`src/rtl/da_p2s.sv`:
```
// da_p2s: parallel-to-serial frame transmitter (cs_n / sclk / sdata, MSB first).
// A word is accepted on tx_vld & tx_rdy. The block then drives cs_n low,
// holds a setup half-period, clocks out the bits and waits GAP cycles
// before it accepts the next word.
// Build option: define DA_P2S_PARITY_EN to append an odd-parity bit after the LSB.
module da_p2s #(
    parameter int NBITS = 16,
    parameter int DIV   = 4,
    parameter int GAP   = 2
) (
    input  logic             clk_sys,
    input  logic             rst,
    input  logic [NBITS-1:0] tx_data,
    input  logic             tx_vld,
    output logic             tx_rdy,
    output logic             cs_n,
    output logic             sclk,
    output logic             sdata,
    output logic             tx_done
);

`ifdef DA_P2S_PARITY_EN
    localparam int FW = NBITS + 1;   // data bits plus the trailing parity bit
`else
    localparam int FW = NBITS;
`endif
    localparam int HW = $clog2(DIV) + 1;
    // Sized from the frame length so that the parity bit still fits when NBITS=1.
    localparam int BW = $clog2(FW) + 1;
    localparam int GW = $clog2(GAP) + 1;

    typedef enum logic [1:0] {S_IDLE, S_SETUP, S_SHIFT, S_GAP} state_t;

    state_t          state, state_nx;
    logic [HW-1:0]   hcnt, hcnt_nx;     // clk_sys cycles within the current half-period
    logic [BW-1:0]   bcnt, bcnt_nx;     // sclk rising edges issued in this frame
    logic [GW-1:0]   gcnt, gcnt_nx;     // cycles spent in the inter-frame gap
    logic [FW-1:0]   shreg, shreg_nx;   // outgoing bits; the MSB is the bit on the wire
    logic            cs_n_nx, sclk_nx, sdata_nx, tx_done_nx;

    assign tx_rdy = (state == S_IDLE);

    // State and registered outputs; reset aborts any frame without a tx_done.
    always_ff @(posedge clk_sys) begin
        if (rst) begin
            state   <= S_IDLE;
            hcnt    <= '0;
            bcnt    <= '0;
            gcnt    <= '0;
            shreg   <= '0;
            cs_n    <= 1'b1;
            sclk    <= 1'b0;
            sdata   <= 1'b0;
            tx_done <= 1'b0;
        end else begin
            state   <= state_nx;
            hcnt    <= hcnt_nx;
            bcnt    <= bcnt_nx;
            gcnt    <= gcnt_nx;
            shreg   <= shreg_nx;
            cs_n    <= cs_n_nx;
            sclk    <= sclk_nx;
            sdata   <= sdata_nx;
            tx_done <= tx_done_nx;
        end
    end

    // Next-state and next-output decode; the registers hold unless a state changes them.
    always_comb begin
        state_nx   = state;
        hcnt_nx    = hcnt;
        bcnt_nx    = bcnt;
        gcnt_nx    = gcnt;
        shreg_nx   = shreg;
        cs_n_nx    = cs_n;
        sclk_nx    = sclk;
        sdata_nx   = sdata;
        tx_done_nx = 1'b0;
        case (state)
            S_IDLE: begin
                cs_n_nx  = 1'b1;
                sclk_nx  = 1'b0;
                sdata_nx = 1'b0;
                if (tx_vld) begin
`ifdef DA_P2S_PARITY_EN
                    shreg_nx = {tx_data, ~^tx_data};
`else
                    shreg_nx = tx_data;
`endif
                    hcnt_nx  = '0;
                    bcnt_nx  = '0;
                    cs_n_nx  = 1'b0;
                    sdata_nx = tx_data[NBITS-1];
                    state_nx = S_SETUP;
                end
            end
            S_SETUP: begin
                hcnt_nx = hcnt + 1'b1;
                // End of the setup half-period: issue the first rising edge.
                if (hcnt == HW'(DIV - 1)) begin
                    hcnt_nx  = '0;
                    sclk_nx  = 1'b1;
                    bcnt_nx  = bcnt + 1'b1;
                    state_nx = S_SHIFT;
                end
            end
            S_SHIFT: begin
                hcnt_nx = hcnt + 1'b1;
                if (hcnt == HW'(DIV - 1)) begin
                    hcnt_nx = '0;
                    if (sclk) begin
                        // Falling edge: move the next bit onto the wire.
                        sclk_nx  = 1'b0;
                        shreg_nx = shreg << 1;
                        sdata_nx = shreg_nx[FW-1];
                    end else if (bcnt == BW'(FW)) begin
                        // Low phase after the last bit is over: close the frame.
                        cs_n_nx    = 1'b1;
                        sdata_nx   = 1'b0;
                        tx_done_nx = 1'b1;
                        gcnt_nx    = '0;
                        state_nx   = S_GAP;
                    end else begin
                        sclk_nx = 1'b1;
                        bcnt_nx = bcnt + 1'b1;
                    end
                end
            end
            S_GAP: begin
                gcnt_nx = gcnt + 1'b1;
                if (gcnt == GW'(GAP - 1))
                    state_nx = S_IDLE;
            end
            default: state_nx = S_IDLE;
        endcase
    end

endmodule
```
`config.mk`:
```
export PLATFORM = ihp-sg13g2
export DESIGN_NAME = da_p2s
export DESIGN_NICKNAME = d
export VERILOG_FILES = /design/src/rtl/da_p2s.sv
export SDC_FILE = /design/constraint.sdc
export NUM_CORES = 1
export LEC_CHECK = 0
export BUFFER_PORTS_ARGS = -buffer_cell sg13g2_buf_2
export CAP_MARGIN = 10
export CORE_MARGIN = 18
export CORE_UTILIZATION = 30
export CTS_BUF_LIST = sg13g2_buf_4 sg13g2_buf_8
export DETAILED_ROUTE_END_ITERATION = 10
export PLACE_DENSITY = 0.56
export SYNTH_ARGS = -nofsm -noshare
export SYNTH_HDL_FRONTEND = slang
export SYNTH_SLANG_ARGS = --single-unit
```
`constraint.sdc`:
```
create_clock -name clk_sys -period 1.6 [get_ports clk_sys]
set_input_delay 0.32 -clock clk_sys [delete_from_list [all_inputs] [get_ports clk_sys]]
set_output_delay 0.32 -clock clk_sys [all_outputs]
set_load 0.01 [all_outputs]
```
==> results of run 1 <==
## routing by layer
layer   routed length, um  global-route usage [%]  up-vias
Metal4                 77                       0        0
Metal3               2500                    6.74       15
Metal5                  0                       0        -
Metal1                  -                       -      803
Metal2               3100                    11.2      641
## state kept, by name, summed over array words and instances (netlist names), 2 cells and up
signal	count
state	2
hcnt	3
bcnt	5
gcnt	2
shreg	15
## cell usage after synthesis
cell	n	area share, %
buf_2	4	1.1
and4_1	1	0.45
nor3_1	14	3.9
nor2b_2	1	0.39
nand2_1	10	2.2
buf_8	2	1.5
nand2b_2	1	0.45
a22oi_1	2	0.67
nand3b_1	2	0.78
a221oi_1	5	2.2
buf_1	2	0.45
mux2_1	16	9.0
nand2b_1	6	1.7
nor2_1	42	9.4
buf_4	3	1.3
a21oi_1	8	2.2
nor2b_1	2	0.56
inv_1	9	1.5
dfrbpq_1	31	47
nor3_2	10	5.0
xnor2_1	1	0.45
tiehi	1	0.22
a21o_1	1	0.39
nor4_1	2	0.67
o21ai_1	9	2.5
or3_1	1	0.39
and3_1	1	0.39
and2_1	3	0.84
nand3_1	3	0.84
or4_1	2	0.90
or2_1	2	0.56
## how the worst min path moves through the flow
stage                          from               endpoint  slack, ps
2_1_floorplan  hcnt[2]$_SDFFE_PP0P_   hcnt[2]$_SDFFE_PP0P_        260
3_3_place_gp   hcnt[2]$_SDFFE_PP0P_   hcnt[2]$_SDFFE_PP0P_        280
3_5_place_dp   hcnt[2]$_SDFFE_PP0P_   hcnt[2]$_SDFFE_PP0P_        270
4_1_cts        hcnt[2]$_SDFFE_PP0P_   hcnt[2]$_SDFFE_PP0P_        280
5_1_grt                  tx_data[0]  shreg[0]$_SDFFE_PP0P_        270
6_report       hcnt[2]$_SDFFE_PP0P_   hcnt[2]$_SDFFE_PP0P_        280
## final cells by class
class	instances	area [um2]
tie	31	225
sequential	31	1520
clock buffer	9	131
timing repair buffer	37	316
clock inverter	1	5.44
fill	699	6770
multi-input combinational	145	1520
inverter	9	49.0
## worst max-delay path: cells and delay by family, from the launching register on
kind / cells / cell delay (ps)
and+or+nand+nor: 4 / 550
DFF: 1 / 220
buffers and inverters: 1 / 210
AOI/OAI and AO/OA: 1 / 180
## logic make-up (layout without fill, tap and decap cells)
| logic type | after synthesis | after routing | share of synthesized area (%) |
|---|---|---|---|
| other cells | 1 | 31 | 0.224 |
| xor+xnor | 1 | 1 | 0.448 |
| simple gates | 103 | 103 | 29.5 |
| buf+inv | 20 | 56 | 5.88 |
| flops | 31 | 31 | 46.9 |
| compound gates | 25 | 25 | 8.07 |
| mux | 16 | 16 | 8.96 |
## power groups by stage
| stage | combinational (mW) | sequential, mW | clock (mW) |
|---|---|---|---|
| global placement | 0.135 | 1.12 | 0 |
| finish | 0.136 | 1.11 | 0.394 |
| global route | 0.154 | 1.11 | 0.448 |
| detailed placement | 0.136 | 1.12 | 0 |
| CTS | 0.137 | 1.11 | 0.409 |
| floorplan | 0.104 | 1.11 | 0 |
## metrics by stage
step	utilization, %	std cells	power (mW)	hold slack [ps]
4_1_cts	35.8	263	1.65	283
2_1_floorplan	-	227	1.22	256
3_5_place_dp	34.5	253	1.25	271
6_report	35.8	263	1.64	278
5_1_grt	35.8	263	1.71	269
3_3_place_gp	34.5	253	1.25	277
==> metrics.md, run 1 <==
| Metric | Value |
|---|---|
| Number of global-route vias before repair | 1529 |
| H-tree levels | 3 |
| Synth cell types | 31 |
| Worst Setup SP | hcnt[0]$_SDFFE_PP0P_ |
| Worst-case vdd ir drop | 3.02 mV |
| DR vias | 1459 |
| CP endpoint kind | flop |
| Status | complete, no violations |
| Most frequent cells in the layout | 42 x nor2_1, 31 x dfrbpq_1, 31 x tiehi |
| 1st-iter DRT viols | 86 |
| Die Span Y | 140 um |
| Final Hold Violating Endpoints | 0 |
| Critical Path, Cell by Cell | nand3b_1 > o21ai_1 > nor2b_2 > buf_1 > nor2_1 > nor3_1 |
| CTS Buf Count | 9 |
| Power Density | 435 mW/mm2 |
| Grt ovf | 0 |
| Register area share after synthesis | 46.9% |
| Switching Fraction | 17.0% |
| GP Congestion | 0.450 |
| Final Cell Area | 0.00377 mm2 |
| Critical path startpoint category | flop |
| Reg2Reg Setup Slack | 310 ps |
| Layout area overhead | 16.3% |
| Hold Buf Count CTS | 0 |
| Pleak | 434 nW |
| Max-fanout violation count | 0 |
| GRT Util Overall | 4.36% |
| Sum Neg Setup Slack | 0 ps |
| Post-placement cell area | 0.00363 mm2 |
| Fin worst setup slack | 313 ps |
| Worst Path Required | 1680 ps |
| Max-cap violations | 0 |
| Router iterations before antenna repair | 4 |
| Fmax | 777 MHz |
| PortBufs | 23 |
| Largest net degree at the start of global routing | 9 |
| ANT cells | 0 |
| Worst path max stage delay | 230 ps |
| CP endpoint | shreg[4]$_SDFFE_PP0P_ |
| Clock group share of total power | 24.0% |
| Worst Hold Class | reg -> reg |
| Critical-path maximum fanout | 8 |
| Slowest-stage cell, CP | nor2b_2 |
| Gate power share | 8.3% |
| Reg2Reg Launch Point | hcnt[0]$_SDFFE_PP0P_ |
| Min Tclk post-route | 1290 ps |
| Via density | 5.55 |
| Final wirelength | 5680 um |
| Worst Reg-to-Reg Cells | 6 |
| Gate count of the mapped netlist | 197 |
| Worst Max-Slew Pin Slew | 291 ps |
| Seq pwr share | 67.6% |
| Final period util | 80.4% |
| RSZ-0062 raised after global routing | false |
| Initial core utilization | 30.7% |
| Worst skew pair latency | 220 ps |
| Dpl ws | 230 ps |
| Post-route ant nets | 0 |
| Core ar. | 0.0105 mm2 |
| Cell Int Power | 1.36 mW |
| N_taps | 0 |
| Post-DP HPWL | 4430 um |
| Wire per inst | 21.6 um |
| Clk buf depth | 2 |
| Clock Root Buffer | buf_4 |
| Reg2reg end | shreg[4]$_SDFFE_PP0P_ |
| CTS resizes | 0 |
| Final Skew | 5.57 ps |
| Ys Warns | 1 |
| Layout Nets | 283 |
| Share of cells above drive strength 1 | 17.9% |
| Die W | 140 um |
| Die area | 0.0196 mm2 |
| Switch Pwr | 0.278 mW |
| FF+latch count, synth | 31 |
| CTS tree | done |
| Count of pins over their slew limit | 0 |
| Commonest non-fill, non-tap cell in the layout | nor2_1 |
| Worst-path clk slew | 40 ps |
| Cell depth of the worst hold path | 1 |
| CTS sink cnt | 31 |
| Synthesized area | 0.00324 mm2 |
| Initial antenna violation count | 0 |
| Crit path DAT | 1370 ps |
| DRC errors left | 0 |
| Rel. slew slack | 88.4% |
| CP Class | reg -> reg |
| Avg Inst Size Synth | 16.4 um2 |
| Global-route wire length before repair | 9270 um |
| Number of I/O pins | 24 |
| FP Rows | 27 |
| # Post-CTS Setup Buffers | 0 |
| Setup violations, final | 0 |
Power figures use the tool's default switching activity.
==> inputs of run 2 (changes only) <==
==> constraint.sdc (replaced) <==
create_clock -name clk_sys -period 1.2 [get_ports clk_sys]
set_input_delay 0.24 -clock clk_sys [delete_from_list [all_inputs] [get_ports clk_sys]]
set_output_delay 0.24 -clock clk_sys [all_outputs]
set_load 0.01 [all_outputs]
==> run 2 against run 1 <==
Clock skew is 1.5 ps lower. Highest routed layer unchanged. Register-to-register slack got worse by 260 ps. Worst setup slack got worse by 260 ps. Power up 34%. Die area did not move. Utilization up 1.8 points. Critical path type unchanged. Fmax is 13% higher. First-iteration DRC count increased by 10%.
==> metrics.md, run 2 (synthesis gave the netlist of run 1 again) <==
| Metric | Value |
|---|---|
| Metal4 wire length | 33 um |
| Rel. slew slack | 90.6% |
| Final period util | 95.2% |
| CP top delay family | simple AND/OR/NAND/NOR gates |
| Initial core utilization | 30.7% |
| CTS Buf Count | 9 |
| Clock Root Buffer | buf_4 |
| H-tree levels | 3 |
| Clk buf depth | 2 |
| Worst Path Required | 1300 ps |
| Worst Hold Class | in -> reg |
| Die Span Y | 140 um |
| Final Hold Violating Endpoints | 0 |
| Number of I/O pins | 24 |
| Most frequent cells in the layout | 41 x nor2_1, 31 x tiehi, 30 x buf_2 |
| Max-cap violations | 0 |
| FP Rows | 27 |
| Router iterations before antenna repair | 4 |
| Slowest-stage cell, CP | or4_1 |
| GP Congestion | 0.451 |
| Wire per inst | 20.3 um |
| Worst Max-Slew Pin Slew | 236 ps |
| Layout area overhead | 22.1% |
| Routed Metal3 length | 2560 um |
| Worst-case vdd ir drop | 4.47 mV |
| Global-route wire length before repair | 9500 um |
| Fmax | 876 MHz |
| Share of cells above drive strength 1 | 22.3% |
| ANT cells | 0 |
| Count of pins over their slew limit | 0 |
| Max reg flops | 15 |
| CTS sink cnt | 31 |
| Critical path startpoint category | flop |
| Worst skew pair latency | 230 ps |
| Util after Layout | 37.5% |
| Critical Path, Cell by Cell | nand3b_1 > buf_2 > buf_1 > or4_1 > a21oi_2 > nor2_1 > o21ai_1 |
| Worst hold margin | 172 ps |
| Status | complete, no violations |
| Initial antenna violation count | 0 |
| Die area | 0.0196 mm2 |
| Die W | 140 um |
| CP Buf/Inv Count | 2 |
| N_taps | 0 |
| Worst path max stage delay | 210 ps |
| Commonest non-fill, non-tap cell in the layout | nor2_1 |
| CP Class | reg -> reg |
| CP endpoint kind | flop |
| Grt ovf | 0 |
| Max-fanout violation count | 0 |
| RSZ-0062 raised after global routing | true |
| Pleak | 427 nW |
| 1st-iter DRT viols | 95 |
| Final Skew | 4.08 ps |
| Most flop-heavy register | shreg |
| Post-route ant nets | 0 |
| DRC errors left | 0 |
| Power Density | 556 mW/mm2 |
| Number of global-route vias before repair | 1628 |
| Wl on Metal2 | 3050 um |
| Setup violations, final | 0 |
| Critical-path maximum fanout | 6 |
| Core ar. | 0.0105 mm2 |
| Min Tclk post-route | 1140 ps |
| Via density | 5.37 |
| Worst-path clk slew | 40 ps |
| Largest regs | shreg x15, bcnt x5, hcnt x3 |
| PortBufs | 23 |
| Layout Nets | 298 |
| DR vias | 1493 |
| GRT Util Overall | 4.41% |
| Final wirelength | 5640 um |
| Crit path DAT | 1240 ps |
| CTS tree | done |
| Post-DP HPWL | 4450 um |
| Largest net degree at the start of global routing | 9 |
run 2: cell types whose count changed in the layout (fill, tap and decap cells not counted), sizes merged:
cell,before,now
buf,46,61
run 2: path summary, 6_finish.rpt:
kind / startpoint / cells past startpoint / end / slack (ps)
setup / recovery: hcnt[2]$_SDFFE_PP0P_ / 7 / cs_n$_SDFFE_PP1P_ / 60
hold / removal: rst / 2 / shreg[0]$_SDFFE_PP0P_ / 170
setup reg to reg: hcnt[2]$_SDFFE_PP0P_ / 7 / cs_n$_SDFFE_PP1P_ / 60
hold reg to reg: hcnt[2]$_SDFFE_PP0P_ / 1 / hcnt[2]$_SDFFE_PP0P_ / 270
run 2: what timing repair did:
item                       4_1_cts  5_1_grt
pin swaps                        0        3
gates resized for setup          2        8
setup buffers                    0        3
hold buffers                     0        0
setup endpoints to repair        1        9
run 2: where the power goes:
| group | total (mW) | internal, mW | switching (mW) |
|---|---|---|---|
| Clock | 0.522 | 0.276 | 0.246 |
| Combinational | 0.200 | 0.0920 | 0.108 |
| Sequential | 1.48 | 1.46 | 0.0187 |
| Total | 2.20 | 1.82 | 0.373 |
run 2: per-stage QoR:
stage	cells	area [um2]	TNS (ps)	power (mW)	setup slack [ps]
finish	278	3950	0	2.20	57.8
global route	278	3950	-97.8	2.29	-30.9
CTS	275	3880	0	2.21	16.6
detailed placement	265	3740	0	1.68	55.5
global placement	265	3740	0	1.68	74.3
floorplan	227	3460	0	1.62	163
run 2: final cells by class:
cell class                 count  area [um2]
clock buffer                   9         131
clock inverter                 1        5.44
fill                         682        6580
inverter                       9        49.0
multi-input combinational    145        1570
sequential                    31        1520
tie                           31         225
timing repair buffer          52         446
run 2: worst register-to-register path: stages, from the launching register on:
cell	delay, ps
dfrbpq_1	170
nand3b_1	180
buf_2	160
buf_1	90
or4_1	210
a21oi_2	90
nor2_1	40
o21ai_1	80
run 2: metal layers:
| layer | vias up | part of all wire, % | global-route usage (%) |
|---|---|---|---|
| Metal2 | 653 | 54 | 11.0 |
| Metal5 | - | 0 | 0 |
| Metal4 | 0 | 0.58 | 0 |
| Metal3 | 10 | 45 | 7.09 |
| Metal1 | 830 | - | - |
==> inputs of run 3 (changes only) <==
--- a/config.mk
+++ b/config.mk
@@ -11,7 +11,7 @@
 export CORE_UTILIZATION = 30
 export CTS_BUF_LIST = sg13g2_buf_4 sg13g2_buf_8
 export DETAILED_ROUTE_END_ITERATION = 10
-export PLACE_DENSITY = 0.56
+export PLACE_DENSITY = 0.52
 export SYNTH_ARGS = -nofsm -noshare
 export SYNTH_HDL_FRONTEND = slang
 export SYNTH_SLANG_ARGS = --single-unit
==> run 3 against run 2 <==
Clock skew grew 0.91 ps. Sequential power is essentially flat. Hold slack better by 3.7 ps. Sequential share of layout area is 0.081 points lower. Routed wire length increased by 3.8%. Critical path type unchanged. Utilization about the same. Register-to-register slack better by 30 ps. Non-clock buffer count up 3. First-iteration DRC count fell by 36%. Global-route usage is 0.073 points lower. Count of clock-buffer cells in the layout unchanged. Largest cell class unchanged. Critical path depth decreased by 2.
==> metrics.md, run 3 (synthesis gave the netlist of run 1 again) <==
| Metric | Value |
|---|---|
| Status | complete, no violations |
| Worst Hold Class | in -> reg |
| FP Rows | 27 |
| Pwr Total | 2.20 mW |
| Rel. slew slack | 89.1% |
| Clk buf depth | 2 |
| Worst skew pair latency | 220 ps |
| Worst Max-Slew Pin Slew | 273 ps |
| Util after Layout | 37.6% |
| ANT cells | 0 |
| Layout fillers | 709 |
| Number of global-route vias before repair | 1557 |
| Final Skew | 4.98 ps |
| N_taps | 0 |
| Global-route wire length before repair | 9200 um |
| Commonest non-fill, non-tap cell in the layout | nor2_1 |
| Layout Nets | 301 |
| CTS sink cnt | 31 |
| Fmax | 899 MHz |
| Worst hold endpoint | state[0]$_SDFFE_PP0P_ |
| Max-fanout violation count | 0 |
| GRT Util Overall | 4.34% |
| Layout area overhead | 22.2% |
| Power Density | 557 mW/mm2 |
| Worst Path Required | 1300 ps |
| Fin worst setup slack | 87.9 ps |
| Sum Neg Setup Slack | 0 ps |
| Grt ovf | 0 |
| Worst hold margin | 176 ps |
| Dpl ws | 18.6 ps |
| Post-placement cell area | 0.00376 mm2 |
| PortBufs | 23 |
| Final wirelength | 5860 um |
| Critical-path maximum fanout | 4 |
| Non-Filler Instances | 281 |
| Die area | 0.0196 mm2 |
| Die Span Y | 140 um |
| Die W | 140 um |
| Worst-path clk slew | 40 ps |
| Metal4 wire length | 31 um |
| Final period util | 92.7% |
| Most flop-heavy register | shreg |
| Via density | 5.36 |
| Count of pins over their slew limit | 0 |
| H-tree levels | 3 |
| CP endpoint kind | flop |
| Cell depth of the worst hold path | 2 |
| Final Cell Area | 0.00396 mm2 |
| Final Hold Violating Endpoints | 0 |
| Router iterations before antenna repair | 3 |
| Most frequent cells in the layout | 41 x nor2_1, 31 x tiehi, 30 x dfrbpq_1 |
| Hold Buf Count CTS | 0 |
| RSZ-0062 raised after global routing | false |
| Initial antenna violation count | 0 |
| Number of I/O pins | 24 |
| CP Class | reg -> reg |
| Reg2Reg Setup Slack | 90 ps |
| Max reg flops | 15 |
| Post-DP HPWL | 4550 um |
| DRC errors left | 0 |
| CTS Buf Count | 9 |
| Worst-case vdd ir drop | 3.41 mV |
| Routed Metal3 length | 2650 um |
| Setup violations, final | 0 |
| 1st-iter DRT viols | 61 |
| Clock Root Buffer | buf_4 |
| DR vias | 1506 |
| Share of cells above drive strength 1 | 20.3% |
| Worst hold start | rst |
| Core ar. | 0.0105 mm2 |
| Critical path startpoint category | flop |
| Crit path DAT | 1210 ps |
| Wire per inst | 20.9 um |
| Initial core utilization | 30.7% |
| Min Tclk post-route | 1110 ps |
| Wl on Metal2 | 3180 um |
| Pleak | 421 nW |
| GP Congestion | 0.466 |
| Reg2reg end | sdata$_SDFFE_PP0P_ |
| Largest regs | shreg x15, bcnt x5, hcnt x3 |
| # placed instances | 267 |
| Post-route ant nets | 0 |
| Reg2Reg Launch Point | bcnt[3]$_SDFFE_PP0P_ |
| Largest net degree at the start of global routing | 9 |
| CTS tree | done |
| Max-cap violations | 0 |
| Worst Reg-to-Reg Cells | 5 |
## run 3: timing repair
item                       4_1_cts  5_1_grt
setup endpoints to repair        1       20
setup buffers                    0        4
resized for setup                3        5
hold endpoints to repair         0        0
pin swaps                        0        2
## run 3: metal layers
| metal | track usage (%) | part of all wire [%] | vias up |
|---|---|---|---|
| Metal5 | 0 | 0 | - |
| Metal4 | 0 | 0.53 | 0 |
| Metal3 | 7.47 | 45 | 8 |
| Metal2 | 10.2 | 54 | 658 |
| Metal1 | - | - | 840 |
## run 3: report_power, final
group          switching (mW)  total [mW]  internal (mW)
Sequential             0.0189        1.48           1.46
Clock                   0.249       0.525          0.276
Combinational           0.108       0.204         0.0966
## run 3: worst max-delay path, cell delays in order (launching register included)
cell and delay (ps):
dfrbpq_1 190, or4_1 230, or2_1 160, a221oi_1 240, nand2b_1 120, a21oi_1 50
## run 3: cell type report
class / count / area (um2) / area share, %
multi-input cells: 145 / 1540 / 39.0
inverters: 9 / 49.0 / 1.24
clock buffers: 9 / 131 / 3.30
repair buffers: 55 / 483 / 12.2
flip-flops and latches: 31 / 1520 / 38.4
tie cells: 31 / 225 / 5.69
clock inverters: 1 / 5.44 / 0.138
## run 3: how the worst max path moves through the flow
stage,startpoint,endpoint,slack [ps],cells after the start
floorplan,hcnt[0]$_SDFFE_PP0P_,shreg[10]$_SDFFE_PP0P_,160,7
global placement,hcnt[1]$_SDFFE_PP0P_,gcnt[1]$_SDFFE_PP0P_,30,6
detailed placement,hcnt[1]$_SDFFE_PP0P_,gcnt[1]$_SDFFE_PP0P_,20,6
CTS,hcnt[1]$_SDFFE_PP0P_,gcnt[0]$_SDFFE_PP0P_,20,6
global route,hcnt[1]$_SDFFE_PP0P_,bcnt[4]$_SDFFE_PP0P_,5,6
finish,bcnt[3]$_SDFFE_PP0P_,sdata$_SDFFE_PP0P_,90,5
